$ cat src/rtl/addac_seq_pkg.sv
// Shared types and vector field layout for the addac self-test sequencer.
// Each vector is packed as {a,b,c,d,e,exp1,exp2}.
package addac_seq_pkg;

  typedef enum logic [2:0] {
    ST_IDLE   = 3'd0,
    ST_APPLY  = 3'd1,
    ST_SETTLE = 3'd2,
    ST_CHECK  = 3'd3,
    ST_DONE   = 3'd4
  } state_t;

  localparam int VEC_W    = 7;
  localparam int IN_MSB   = 6;
  localparam int IN_LSB   = 2;
  localparam int EXP1_BIT = 1;
  localparam int EXP2_BIT = 0;

endpackage

$ cat src/rtl/addac_seq_vecmem.sv
// Test-vector table: one synchronous write port, one combinational read port.
// Contents are deliberately not reset so a loaded table survives a reset.
module addac_seq_vecmem
  import addac_seq_pkg::*;
#(
  parameter int VEC_COUNT = 32,
  parameter int ADDR_W    = $clog2(VEC_COUNT)
) (
  input  logic              i_clk,
  input  logic              i_wr_en,
  input  logic [ADDR_W-1:0] i_wr_addr,
  input  logic [VEC_W-1:0]  i_wr_data,
  input  logic [ADDR_W-1:0] i_rd_addr,
  output logic [VEC_W-1:0]  o_rd_data
);

  logic [VEC_W-1:0] r_mem [VEC_COUNT];

  // Table write port.
  always_ff @(posedge i_clk) begin
    if (i_wr_en) begin
      r_mem[i_wr_addr] <= i_wr_data;
    end
  end

  assign o_rd_data = r_mem[i_rd_addr];

endmodule

$ cat src/rtl/addac_seq.sv
// Self-test sequencer for addac: walks the vector table, drives a..e, samples
// saida1/saida2 after a settle window. Optional ADDAC_SEQ_STOP_ON_ERR_EN ends a run at the first mismatch.
module addac_seq
  import addac_seq_pkg::*;
#(
  parameter int  VEC_COUNT  = 32,
  parameter int  SETTLE_CYC = 1,
  localparam int IDX_W      = $clog2(VEC_COUNT),
  localparam int CNT_W      = $clog2(VEC_COUNT + 1)
) (
  input  logic             clk,
  input  logic             reset,
  input  logic             start,
  input  logic             wr_en,
  input  logic [IDX_W-1:0] wr_addr,
  input  logic [VEC_W-1:0] wr_data,
  output logic             a,
  output logic             b,
  output logic             c,
  output logic             d,
  output logic             e,
  input  logic             saida1,
  input  logic             saida2,
  output logic             busy,
  output logic             done,
  output logic             pass,
  output logic [CNT_W-1:0] err_count,
  output logic [IDX_W-1:0] first_fail_idx,
  output logic [IDX_W-1:0] vec_idx
);

  localparam int               SCNT_W  = (SETTLE_CYC > 0) ? $clog2(SETTLE_CYC + 1) : 1;
  localparam logic [CNT_W-1:0] ERR_MAX = '1;
  localparam logic [IDX_W-1:0] LAST_IDX = IDX_W'(VEC_COUNT - 1);

  state_t            r_state;
  logic [1:0]        r_exp;
  logic [SCNT_W-1:0] r_settle_cnt;

  logic              w_idle_s;
  logic              w_tbl_wr_en;
  logic [VEC_W-1:0]  w_rd_data;
  logic              w_mismatch;
  logic              w_stop;
  logic [CNT_W-1:0]  w_err_next;

  assign w_idle_s    = (r_state == ST_IDLE) || (r_state == ST_DONE);
  assign w_tbl_wr_en = wr_en && w_idle_s;
  assign w_mismatch  = ({saida1, saida2} != r_exp);

  addac_seq_vecmem #(
    .VEC_COUNT (VEC_COUNT),
    .ADDR_W    (IDX_W)
  ) u_vecmem (
    .i_clk     (clk),
    .i_wr_en   (w_tbl_wr_en),
    .i_wr_addr (wr_addr),
    .i_wr_data (wr_data),
    .i_rd_addr (vec_idx),
    .o_rd_data (w_rd_data)
  );

  // Error count after the current CHECK, and whether this CHECK ends the run.
  always_comb begin
    w_err_next = err_count;
    w_stop     = 1'b0;
    if (w_mismatch && (err_count != ERR_MAX)) begin
      w_err_next = err_count + 1'b1;
    end else begin
      w_err_next = err_count;
    end
`ifdef ADDAC_SEQ_STOP_ON_ERR_EN
    w_stop = (vec_idx == LAST_IDX) || w_mismatch;
`else
    w_stop = (vec_idx == LAST_IDX);
`endif
  end

  // Sequencer FSM with registered drive, status and counters.
  always_ff @(posedge clk) begin
    if (reset) begin
      r_state        <= ST_IDLE;
      r_exp          <= 2'b00;
      r_settle_cnt   <= '0;
      {a, b, c, d, e} <= 5'b00000;
      busy           <= 1'b0;
      done           <= 1'b0;
      pass           <= 1'b0;
      err_count      <= '0;
      first_fail_idx <= '0;
      vec_idx        <= '0;
    end else begin
      case (r_state)
        ST_IDLE, ST_DONE: begin
          if (start) begin
            err_count      <= '0;
            first_fail_idx <= '0;
            vec_idx        <= '0;
            done           <= 1'b0;
            pass           <= 1'b0;
            busy           <= 1'b1;
            r_state        <= ST_APPLY;
          end
        end
        ST_APPLY: begin
          {a, b, c, d, e} <= w_rd_data[IN_MSB:IN_LSB];
          r_exp           <= {w_rd_data[EXP1_BIT], w_rd_data[EXP2_BIT]};
          r_settle_cnt    <= SCNT_W'(SETTLE_CYC);
          r_state         <= (SETTLE_CYC > 0) ? ST_SETTLE : ST_CHECK;
        end
        ST_SETTLE: begin
          r_settle_cnt <= r_settle_cnt - 1'b1;
          if (r_settle_cnt <= SCNT_W'(1)) begin
            r_state <= ST_CHECK;
          end
        end
        ST_CHECK: begin
          err_count <= w_err_next;
          if (w_mismatch && (err_count == '0)) begin
            first_fail_idx <= vec_idx;
          end
          if (w_stop) begin
            busy    <= 1'b0;
            done    <= 1'b1;
            pass    <= (w_err_next == '0);
            r_state <= ST_DONE;
          end else begin
            vec_idx <= vec_idx + 1'b1;
            r_state <= ST_APPLY;
          end
        end
        default: begin
          busy    <= 1'b0;
          done    <= 1'b0;
          pass    <= 1'b0;
          r_state <= ST_IDLE;
        end
      endcase
    end
  end

endmodule

$ cat config.mk
export PLATFORM = asap7
export DESIGN_NAME = addac_seq
export DESIGN_NICKNAME = d
export VERILOG_FILES = /design/src/rtl/addac_seq_pkg.sv /design/src/rtl/addac_seq_vecmem.sv /design/src/rtl/addac_seq.sv
export SDC_FILE = /design/constraint.sdc
export NUM_CORES = 1
export LEC_CHECK = 0
export BUFFER_PORTS_ARGS = -buffer_cell BUFx2_ASAP7_75t_R
export CAP_MARGIN = 25
export CORE_MARGIN = 1.2
export CORE_UTILIZATION = 35
export CORNER = TC
export CTS_CLUSTER_DIAMETER = 15
export DETAILED_ROUTE_END_ITERATION = 8
export PLACE_DENSITY_LB_ADDON = 0.15
export SLEW_MARGIN = 5
export SYNTH_ARGS = -nofsm -noshare
export SYNTH_HDL_FRONTEND = slang
export SYNTH_SLANG_ARGS = --single-unit
$ cat constraint.sdc
# times in ps, capacitances in fF
create_clock -name clk -period 726 [get_ports clk]
set_input_delay 36.3 -clock clk [delete_from_list [all_inputs] [get_ports clk]]
set_output_delay 36.3 -clock clk [all_outputs]
set_load 0.5 [all_outputs]
; ---- Word-level counts from Yosys, hierarchy flattened
; Memories as Yosys holds them, arrays and structs flattened. A register that Yosys moved wholly into a read port is not among the register bits.
; Index checks and enable logic that the tools add are counted.
[word_totals]
inputBits = 18
mem_bits_ro = 0
out_inout_bits = 24
latch_bits = 0
n_memories = 1
word_cells = 57
mem_bits_rw = 224
reg_bits = 22
[classes]
n_lt_le_gt_ge = 0
shifts = 0
multipliers = 0
n_div = 0
n_mux = 21
n_eq_ne = 11
n_bitwise = 1
n_addsub = 2
n_reduce_logical = 14
[memory_table]
columns = memory, words, width, read_ports, rd_ports_with_merged_regs, wr, line_no
row1 = u_vecmem.r_mem, 32, 7, 1, 1, 1, addac_seq_vecmem.sv:17  ; logic [VEC_W-1:0] r_mem [VEC_COUNT];
[op_table]
columns = cell, count
row1 = 5-bit one-hot mux with 2 select lines, 2
row2 = 5-bit two-way mux, 3
row3 = 6-bit zero test, 2
row4 = 6-bit two-way mux, 2
row5 = 3-bit one-hot mux with 4 select lines, 1
row6 = 6-bit one-hot mux with 2 select lines, 1
row7 = 1-bit one-hot mux with 3 select lines, 3
row8 = 3-bit AND reduction, 3
row9 = 2-bit != test (second input constant), 4
row10 = 1-bit two-way mux, 7
row11 = 6-bit by 1-bit adder with 6-bit output (second input constant), 1
row12 = 3-bit by 2-bit equality test with 1-bit output (second input constant), 2
row13 = 3-bit two-way mux, 2
row14 = 6-bit != test (second input constant), 1
row15 = 5-bit by 1-bit adder with 5-bit output (second input constant), 1
row16 = 5-bit equality test (second input constant), 1
row17 = 2-bit OR reduction, 2
row18 = 3-bit by 1-bit equality test with 1-bit output (second input constant), 1
row19 = 3-bit equality test (second input constant), 1
row20 = 1-bit logical AND, 3
row21 = 3-bit zero test, 1
row22 = 2-bit != test, 1
row23 = 2-bit AND reduction, 1
row24 = 2-bit nonzero test, 1
row25 = 2 further kinds, 2

; ---- Longest topological paths before layout
; Gate-level depths: netlist of the first run.
[depth]
ltp_word = 6
ltp_mapped = 8
depth_no_buf = 6

; ---- Modules after synthesis
; Synthesis of the first run repeated with hierarchy kept, for this count alone.
[hier_totals]
cells_unflattened = 1417
area_unflattened_um2 = 177.264
[by_module_without_submodules]
columns = mod, instances, seq_area_each_um2, area_per_inst_um2, cells_per_inst
row1 = addac_seq_vecmem, 1, 65.318, 154.679, 1238
row2 = addac_seq, 1, 8.456, 22.584, 179

; ---- Worst setup path after synthesis of the first run
; Ideal clock, no wire load.
[synth_timing]
path_type = reg-to-reg
start = reg vec_idx[0]
end = reg vec_idx[3]
required_ps = 704.4
t_arrival_ps = 251.7
path_stages_with_launch = 8
slack_ps = 452.7
synth_period_minus_slack_ps = 273.3
n_path_buf = 1
setup_ps = 21.6
cell_sequence = DFFHQNx1 > BUFx3 > OR4x1 > OR2x2 > OR2x2 > AND2x2 > AO21x1 > AOI21x1
[synth_between]
elab_chain_cells = 3
word_cells_on_any_way = 6
classes_between = add/sub (1) / eq/ne (2) / mux (2) / reduce/logical (1)
[synth_rtl]
columns = item, line_no
row1 = "start, declared", addac_seq.sv:29  ; output logic [IDX_W-1:0] vec_idx
row2 = "start signal, assigned", addac_seq.sv:128  ; vec_idx <= vec_idx + 1'b1;
row3 = 5-bit by 1-bit adder with 5-bit output or 5-bit equality test (tied branches), "addac_seq.sv:128, addac_seq.sv:75"
row4 = 5-bit two-way mux or 2-bit != test (tied branches), --
row5 = 5-bit one-hot mux with 2 select lines or 3-bit AND reduction (tied branches), --
; Several ways; a longest one is shown, not always the timed one. The select of a mux whose other input is x is not followed.
; A chain may end at the register's enable or synchronous reset.

==> run metrics, run 1 <==
run status=finished clean; number of unique standard cell types used by synthesis=32; Final Power=1370 µW; highest routing layer actually used=M5; Tightest Pin Transition=191 ps; number of nets in the finished design=1370; Area Overhead vs Synth=3.73%; kind of end point of the critical path=flip-flop; setup repair after global routing missed its margin=false; Post-CTS Setup Repair Bufs=0; arrival time at the worst endpoint=573 ps; initial cell density of the core=0.357; clock transition time at the flip-flop clock pins of the worst setup and hold paths=17 ps; residual overflow from global routing=0; via count normalized by instance count=7.73; global-route wire length before repair=6150 µm; required time of the critical path=801 ps; average routed wire per standard cell=2.75 µm; most frequent cell after synthesis=DFFHQNx1_ASAP7_75t_R; Post-Place Cells=1495; vias in the first global route=10100; P per Cell Area=7470 nW/µm²; commonest cells in the synthesized netlist=DFFHQNx1_ASAP7_75t_R, NAND2x1_ASAP7_75t_R, AO21x1_ASAP7_75t_R; mean instance size in the synthesized netlist=0.127 µm²; I/O Pins=42; H-tree lvl count=1; synthesis warning total=1; number of hold violations in the final report=0; Syn Inst Count=1399; DRT iter0 DRCs=288; synthesis-stage register bit count=253; start point of the worst min-delay path=start; main area contributors after synthesis=DFFHQNx1_ASAP7_75t_R, NAND2x1_ASAP7_75t_R, AO21x1_ASAP7_75t_R, OA21x2_ASAP7_75t_R, NOR2x1_ASAP7_75t_R; total CTS buffers=16; Routed M4 length=239 µm; Routed Wire Length=4200 µm; final cell count without fillers=1526; total via count in the routed design=11800; Tot GR Track Use=0.0799; Antenna Diode Count=0; crit share post-route=0.685; critical path peak fanout=60; number of slew-limit violations in the final report=0; class of the worst hold path=in2reg; placeable core region=496 µm²; setup violation total in the final timing report=0; share of synthesized registers carrying an async set or reset=0; wire length on M2=1940 µm; relative slew slack=0.402; height of the chip=24.9 µm; site row count=82; min cycle time layout=497 ps; top cell type's share of synthesized area=0.417; Mapped Area=177 µm²; Final WS setup=229 ps; die area=619 µm²; fraction of final layout cells sized beyond drive strength 1=0.279; chip width=24.9 µm; Static Leakage=0.159 µW; synthesized net count=1417; max cap viols=0; Yosys top cell by area=DFFHQNx1_ASAP7_75t_R; launch point of the worst reg-to-reg path=vec_idx[0]; worst slack at placement=248 ps; CTS tree=done; cell type of the slowest stage on the worst timing path=DFFHQNx3_ASAP7_75t_R; Max clock buf depth=3; DRC violations left=0; number of fill cells=2375; post-cts repair resize count=0; number of clock sinks=253; maximum number of pins on one net before global-route repair=79; Final Core Density=0.370; cells traversed along the worst timing path=INVx2 > BUFx3 > OA211x2 > AOI211x1 > OR4x1 > AND4x1 > OR3x1; peak per-stage delay on the critical path=120 ps; clock tree skew after final layout=10.5 ps; slack of the worst reg-to-reg path=229 ps; sum of M3 wire segment lengths after detailed routing=1950 µm; number of buffer cells added on primary ports=41; hpwl dp=2750 µm; Crit Path Class=reg2reg; most used flip-flop cell after synthesis=DFFHQNx1_ASAP7_75t_R; post-route ant nets=0; CTS Hold Buffers Added=3; insertion delay of the later-clocked pin in the worst-skew pair=88 ps; sequential share of the synthesized area=0.417; RD Place Congestion=0.550; clock root buffer master=BUFx8_ASAP7_75t_R; worst vdd rail ir drop=2.49 mV; CP Launch Point=vec_idx[0]; First-pass DRT Iterations=4; Worst setup SP type=flip-flop; highest clock rate=2010 MHz; TNS Setup=0 ps
per-stage QoR:
step | hold WS (ps) | cell area, µm²
3_3_place_gp | 64.9 | 176
6_report | 8.90 | 184
5_1_grt | 5.13 | 184
2_1_floorplan | 44.5 | 177
3_5_place_dp | 64.7 | 176
4_1_cts | 4.84 | 184
final cells by class:
type | count | area, µm² | area share
multi-input cells | 918 | 89.0 | 0.485
flip-flops and latches | 253 | 73.8 | 0.402
clock buffers | 25 | 7.04 | 0.0384
inverters | 115 | 5.07 | 0.0276
well taps | 164 | 4.78 | 0.0260
repair buffers | 48 | 3.67 | 0.0200
clock inverters | 3 | 0.248 | 0.00135
where the power goes:
group | switching (µW) | internal [µW]
combinational | 132 | 200
sequential | 78.5 | 598
clock | 155 | 207
total | 365 | 1010
per-layer routing:
layer,GRT usage,up-vias
M4,0.0126,62
M2,0.206,6681
M5,0.0119,0
M7,0,-
M3,0.158,461
M1,-,4587
M6,0,0
flip-flops by register name, indices dropped and copies added (netlist names), 2 cells and up:
name and flops:
u_vecmem.r_mem 224, err_count 6, first_fail_idx 5, vec_idx 5
r_state 3, r_exp 2
worst max-delay path, delay by kind of cell (launching register included):
kind	cells	cell delay (ps)
AOI/OAI and AO/OA	2	63
buffers and inverters	2	163
DFF	1	120
and+or+nand+nor	3	95
cell usage in the layout, fill, tap and decap left out, types with 2 or more instances in the layout:
cell,instances
AND2x2_ASAP7_75t_R,45
AND3x1_ASAP7_75t_R,18
AND4x1_ASAP7_75t_R,15
AO21x1_ASAP7_75t_R,163
AOI211x1_ASAP7_75t_R,21
AOI21x1_ASAP7_75t_R,8
BUFx10_ASAP7_75t_R,2
BUFx16f_ASAP7_75t_R,14
BUFx2_ASAP7_75t_R,45
BUFx24_ASAP7_75t_R,3
BUFx3_ASAP7_75t_R,2
BUFx4f_ASAP7_75t_R,2
BUFx6f_ASAP7_75t_R,2
BUFx8_ASAP7_75t_R,3
DFFHQNx1_ASAP7_75t_R,251
INVx1_ASAP7_75t_R,112
INVx2_ASAP7_75t_R,3
INVx3_ASAP7_75t_R,2
NAND2x1_ASAP7_75t_R,183
NAND2x2_ASAP7_75t_R,2
NOR2x1_ASAP7_75t_R,126
OA211x2_ASAP7_75t_R,93
OA21x2_ASAP7_75t_R,120
OAI21x1_ASAP7_75t_R,2
OAI22x1_ASAP7_75t_R,8
OR2x2_ASAP7_75t_R,31
OR3x1_ASAP7_75t_R,42
OR4x1_ASAP7_75t_R,27
OR5x1_ASAP7_75t_R,3
XNOR2x2_ASAP7_75t_R,2
XOR2x2_ASAP7_75t_R,3
kinds of logic (layout without fill, tap and decap cells):
logic type	count (synthesis)	count (layout)	share of synthesized area
AOI/OAI and AO/OA	417	417	0.246
xor gates and xnor gates	5	5	0.00453
buffers and inverters	228	191	0.0806
DFF	253	253	0.417
and+or+nand+nor	496	496	0.252
path summary, 6_finish.rpt:
| path | end | depth (start not counted) |
|---|---|---|
| min | r_state[2] | 5 |
| max | a | 7 |
| max reg2reg | a | 7 |
| min reg2reg | u_vecmem.r_mem[20][4] | 2 |
No activity file was read; power rests on OpenSTA's default activity.
==> run 2: changes to the inputs <==
- clock period: 726 -> 400 ps (I/O delays scaled with it)
==> run 2 against run 1 <==
- clock skew shrank 2.9 ps
- wire length shrank 0.90%
- flip-flop and latch count is the same
- first-iteration DRC count shrank 11%
- worst setup slack lost 220 ps
- cell area grew 0.87%
- combinational power grew 83%
- final cell count grew 1.1%
- utilization grew 0.32 points
- largest power group unchanged
==> run metrics, run 2 (synthesis results as in run 1) <==
Area Overhead vs Synth=4.64%; kind of cell with the highest combined delay on the critical path=simple AND/OR/NAND/NOR gates; Antenna Diode Count=0; height of the chip=24.9 µm; maximum number of pins on one net before global-route repair=87; WP buf/inv=1; global-route wire length before repair=6160 µm; switching portion of total power=0.271; worst vdd rail ir drop=3.57 mV; chip width=24.9 µm; via count normalized by instance count=7.58; number of buffer cells added on primary ports=41; insertion delay of the later-clocked pin in the worst-skew pair=86 ps; max FFs per register=224; RD Place Congestion=0.555; peak per-stage delay on the critical path=80 ps; kind of end point of the critical path=flip-flop; clock tree skew after final layout=7.55 ps; post-route ant nets=0; relative slew slack=0.282; CTS tree=done; arrival time at the worst endpoint=462 ps; relative contribution of sequential cells to total power=0.496; hpwl dp=2740 µm; run status=finished clean; number of nets in the finished design=1389; critical path peak fanout=86; combinational group share of total power=0.246; Reg with most FFs=u_vecmem.r_mem; number of hold violations in the final report=0; Crit Path Class=reg2reg; setup repair after global routing missed its margin=false; residual overflow from global routing=0; site row count=82; clock network fraction of design power=0.257; most frequent cells in the layout=DFFHQNx1_ASAP7_75t_R, NAND2x1_ASAP7_75t_R, AO21x1_ASAP7_75t_R, NOR2x1_ASAP7_75t_R, OA21x2_ASAP7_75t_R; initial cell density of the core=0.357; number of clock sinks=253; Routed Wire Length=4170 µm; I/O Pins=42; DRC violations left=0; required time of the critical path=473 ps; average routed wire per standard cell=2.70 µm; total CTS buffers=17; combined flip-flop and latch cell area=73.8 µm²; net switching power figure=669 µW; Worst setup SP type=flip-flop; class of the worst hold path=in2reg; vias in the first global route=10400; Max clock buf depth=3; Top Registers=u_vecmem.r_mem: 224 flops, err_count: 6 flops; fraction of final layout cells sized beyond drive strength 1=0.288; P per Cell Area=13300 nW/µm²; clock transition time at the flip-flop clock pins of the worst setup and hold paths=17 ps; DRT iter0 DRCs=255; TNS Setup=0 ps; total via count in the routed design=11700; Tightest Pin Transition=230 ps; min cycle time layout=389 ps; number of slew-limit violations in the final report=0; cell type of the slowest stage on the worst timing path=DFFHQNx3_ASAP7_75t_R; H-tree lvl count=1; max cap viols=0; clock root buffer master=BUFx8_ASAP7_75t_R; multi-input combinational cell area=89.0 µm²; number of fill cells=2374; Internal Dissipation=1800 µW; most frequent standard cell in the layout excluding fill and tap cells=DFFHQNx1_ASAP7_75t_R; setup violation total in the final timing report=0; cells traversed along the worst timing path=BUFx10 > OR2x2 > OA211x2 > AOI211x1 > OR4x1 > AND4x1 > OR3x1; crit share post-route=0.973; placeable core region=496 µm²; First-pass DRT Iterations=6; Static Leakage=0.163 µW; Tot GR Track Use=0.0798; die area=619 µm²; Final Core Density=0.373; Hold Worst Slack=5.39 ps; highest clock rate=2570 MHz
[run 2: cell count changes in the layout (fill, tap and decap cells not counted), moves of 2 or more]
| cell | delta |
|---|---|
| BUFx3_ASAP7_75t_R | +11 |
| BUFx6f_ASAP7_75t_R | +2 |
| BUFx2_ASAP7_75t_R | +3 |
| BUFx4f_ASAP7_75t_R | +2 |
[run 2: cell type report]
class | instances | share of cell area
sequential | 253 | 0.399
tap | 164 | 0.0258
timing repair buffer | 66 | 0.0293
clock inverter | 3 | 0.00315
clock buffer | 24 | 0.0354
multi-input combinational | 918 | 0.480
inverter | 115 | 0.0274
[run 2: worst register-to-register path, stage delays in order (launching register included)]
cell and delay (ps):
DFFHQNx3_ASAP7_75t_R 80, BUFx10_ASAP7_75t_R 37, OR2x2_ASAP7_75t_R 125, OA211x2_ASAP7_75t_R 39, AOI211x1_ASAP7_75t_R 18, OR4x1_ASAP7_75t_R 25
AND4x1_ASAP7_75t_R 34, OR3x1_ASAP7_75t_R 19
[run 2: path summary, 6_finish.rpt]
kind | start | end | slack [ps] | cells after the start
worst max register to register | vec_idx[0] | a | 11 | 7
worst min-delay path | start | r_state[0] | 5 | 4
worst max-delay path | vec_idx[0] | a | 11 | 7
worst min register to register | u_vecmem.r_mem[22][2] | u_vecmem.r_mem[22][2] | 65 | 2
[run 2: power groups by stage]
stage / clock [µW] / combinational (µW) / sequential [µW]
after detailed placement: 0 / 607 / 1250
final: 636 / 609 / 1230
after floorplan: 0 / 552 / 1230
after global placement: 0 / 605 / 1250
after CTS: 645 / 611 / 1230
after global routing: 667 / 644 / 1240
[run 2: metrics by stage]
stage	worst slack, ps	instances	power, µW	instance area (µm²)
floorplan	127	1399	1780	177
global placement	39.0	1509	1860	178
detailed placement	62.8	1509	1860	178
CTS	66.1	1543	2490	185
global route	9.52	1543	2550	185
finish	10.9	1543	2470	185
[run 2: what timing repair did]
action                    CTS  global route
setup buffers               0             0
hold endpoints to repair   13             0
resized for setup           0             0
hold buffers                7             0
[run 2: per-layer routing]
layer | vias to the layer above | routed length, µm | global-route usage
M1 | 4623 | - | -
M4 | 64 | 228 | 0.0159
M2 | 6601 | 1840 | 0.196
M3 | 402 | 2010 | 0.162
M7 | - | 0 | 0
M6 | 0 | 0 | 0
M5 | 0 | 92 | 0.0125
==> run 3: changes to the inputs <==
--- a/config.mk
+++ b/config.mk
@@ -15,3 +15,2 @@
 export PLACE_DENSITY_LB_ADDON = 0.15
-export SLEW_MARGIN = 5
 export SYNTH_ARGS = -nofsm -noshare
==> constraint.sdc (replaced) <==
# times in ps, capacitances in fF
create_clock -name clk -period 400 [get_ports clk]
set_input_delay 40 -clock clk [delete_from_list [all_inputs] [get_ports clk]]
set_output_delay 40 -clock clk [all_outputs]
set_load 0.5 [all_outputs]
==> run 3 against run 2 <==
- worst setup slack improved by 16 ps
- critical path depth is 1 lower
- cell area fell by 0.80%
- wire length grew 0.43%
- clock skew increased by 0.95 ps
- sequential power barely moved
- utilization is 0.30 points lower
- global-route usage barely moved
- sequential share of layout area up 0.32 points
- die area is the same
- register-to-register slack gained 16 ps
- first-iteration DRC count down 15%
- critical path type unchanged
- largest cell class unchanged
- largest power group unchanged
==> run metrics, run 3 (synthesis results as in run 1) <==
run status=finished clean; Tightest Pin Transition=196 ps; fraction of final layout cells sized beyond drive strength 1=0.285; via count normalized by instance count=7.61; class of the worst hold path=in2reg; site row count=82; number of cells on the worst reg-to-reg path=6; most frequent standard cell in the layout excluding fill and tap cells=DFFHQNx1_ASAP7_75t_R; number of slew-limit violations in the final report=0; reg-to-reg critical path endpoint=b; clock tree skew after final layout=8.50 ps; highest clock rate=2680 MHz; WP buf/inv=1; kind of cell with the highest combined delay on the critical path=compound AO/OA/AOI/OAI gates; global-route wire length before repair=6160 µm; insertion delay of the later-clocked pin in the worst-skew pair=87 ps; crit share post-route=0.932; P per Cell Area=13100 nW/µm²; setup repair after global routing missed its margin=false; Tot GR Track Use=0.0796; number of hold violations in the final report=0; maximum number of pins on one net before global-route repair=95; clock root buffer master=BUFx8_ASAP7_75t_R; number of buffer cells added on primary ports=41; Reg with most FFs=u_vecmem.r_mem; DRC violations left=0; clock transition time at the flip-flop clock pins of the worst setup and hold paths=17 ps; Area Overhead vs Synth=3.80%; relative slew slack=0.387; critical path peak fanout=94; number of cells on the worst hold path=3; worst vdd rail ir drop=4.07 mV; cell type of the slowest stage on the worst timing path=OA211x2_ASAP7_75t_R; peak per-stage delay on the critical path=88 ps; setup violation total in the final timing report=0; net switching power figure=656 µW; total CTS buffers=16; Crit Path Class=reg2reg; RD Place Congestion=0.550; chip width=24.9 µm; switching portion of total power=0.273; Top Registers=u_vecmem.r_mem: 224 flops, err_count: 6 flops; combinational group share of total power=0.254; clock network fraction of design power=0.236; Max clock buf depth=3; CTS tree=done; placeable core region=496 µm²; number of nets in the finished design=1383; relative contribution of sequential cells to total power=0.510; number of clock sinks=253; DRT iter0 DRCs=218; TNS Setup=0 ps; I/O Pins=42; Antenna Diode Count=0; arrival time at the worst endpoint=452 ps; Hold Worst Slack=6.84 ps; post-route ant nets=0; total non-filler cell area in the finished layout=184 µm²; vias in the first global route=10300; area of placed instances=178 µm²; H-tree lvl count=1; slack of the worst reg-to-reg path=27 ps; CP Depth=6; hpwl dp=2730 µm; Worst setup SP type=flip-flop; start point of the worst min-delay path=reset; First-pass DRT Iterations=4; max cap viols=0; initial cell density of the core=0.357; cell repeated most along the worst path=OR3x1_ASAP7_75t_R; kind of end point of the critical path=flip-flop; residual overflow from global routing=0; average routed wire per standard cell=2.72 µm; Internal Dissipation=1750 µW; launch point of the worst reg-to-reg path=vec_idx[0]; post-cts repair resize count=0; max FFs per register=224; most frequent cells in the layout=DFFHQNx1_ASAP7_75t_R, NAND2x1_ASAP7_75t_R, AO21x1_ASAP7_75t_R, NOR2x1_ASAP7_75t_R, OA21x2_ASAP7_75t_R; Routed Wire Length=4180 µm; die area=619 µm²; cells traversed along the worst timing path=BUFx10 > OA211x2 > OR3x1 > AO21x1 > AND4x1 > OR3x1; min cycle time layout=373 ps; Critical Path End=b; total via count in the routed design=11700; Static Leakage=0.161 µW; Post-CTS Setup Repair Bufs=0; required time of the critical path=479 ps; CP Launch Point=vec_idx[0]; height of the chip=24.9 µm
run 3: cell types whose count changed in the layout (fill, tap and decap cells not counted), sizes merged:
cell | previous run | this run
BUF | 90 | 84
INV | 117 | 119
CKINVDC | 1 | 0
run 3: how the worst min path moves through the flow:
stage                       endpoint  slack [ps]
6_report                  r_state[2]           7
5_1_grt                   r_state[2]           5
4_1_cts                   r_state[2]           4
3_5_place_dp   u_vecmem.r_mem[22][2]          64
3_3_place_gp   u_vecmem.r_mem[22][2]          65
2_1_floorplan  u_vecmem.r_mem[19][4]          48
run 3: metrics by stage:
| step | power [µW] | util | instances | setup WS (ps) |
|---|---|---|---|---|
| 2_1_floorplan | 1780 | - | 1399 | 127 |
| 3_3_place_gp | 1860 | 0.358 | 1509 | 63.7 |
| 3_5_place_dp | 1860 | 0.358 | 1509 | 66.1 |
| 4_1_cts | 2420 | 0.370 | 1538 | 46.4 |
| 5_1_grt | 2480 | 0.370 | 1538 | 28.3 |
| 6_report | 2400 | 0.370 | 1538 | 27.3 |
run 3: repair_timing:
item | CTS | global route
setup endpoints to repair | 0 | 0
hold buffers | 2 | 0
endpoints found under the hold margin | 1 | 0
run 3: per-layer routing:
metal,vias up,track usage,wire [µm]
M1,4612,-,-
M2,6616,0.197,1860
M3,409,0.162,2010
M4,63,0.0163,236
M5,2,0.0110,77
M6,0,0,0
M7,-,0,0
run 3: cell type report:
type                       count  area (µm²)
clock buffer                  23        5.67
clock inverter                 4       0.292
fill                        2371         312
inverter                     115        5.07
multi-input combinational    918        89.0
sequential                   253        73.8
tap                          164        4.78
timing repair buffer          61        5.12
run 3: power groups by stage:
stage                     combinational (µW)  sequential, µW  clock (µW)
after detailed placement                 607            1250           0
after CTS                                611            1230         576
after global placement                   607            1250           0
after global routing                     643            1240         597
after floorplan                          552            1230           0
final                                    609            1230         568
run 3: tightest hold or removal path: stages:
cell and delay [ps]:
BUFx2_ASAP7_75t_R 14, BUFx3_ASAP7_75t_R 36, AOI21x1_ASAP7_75t_R 14
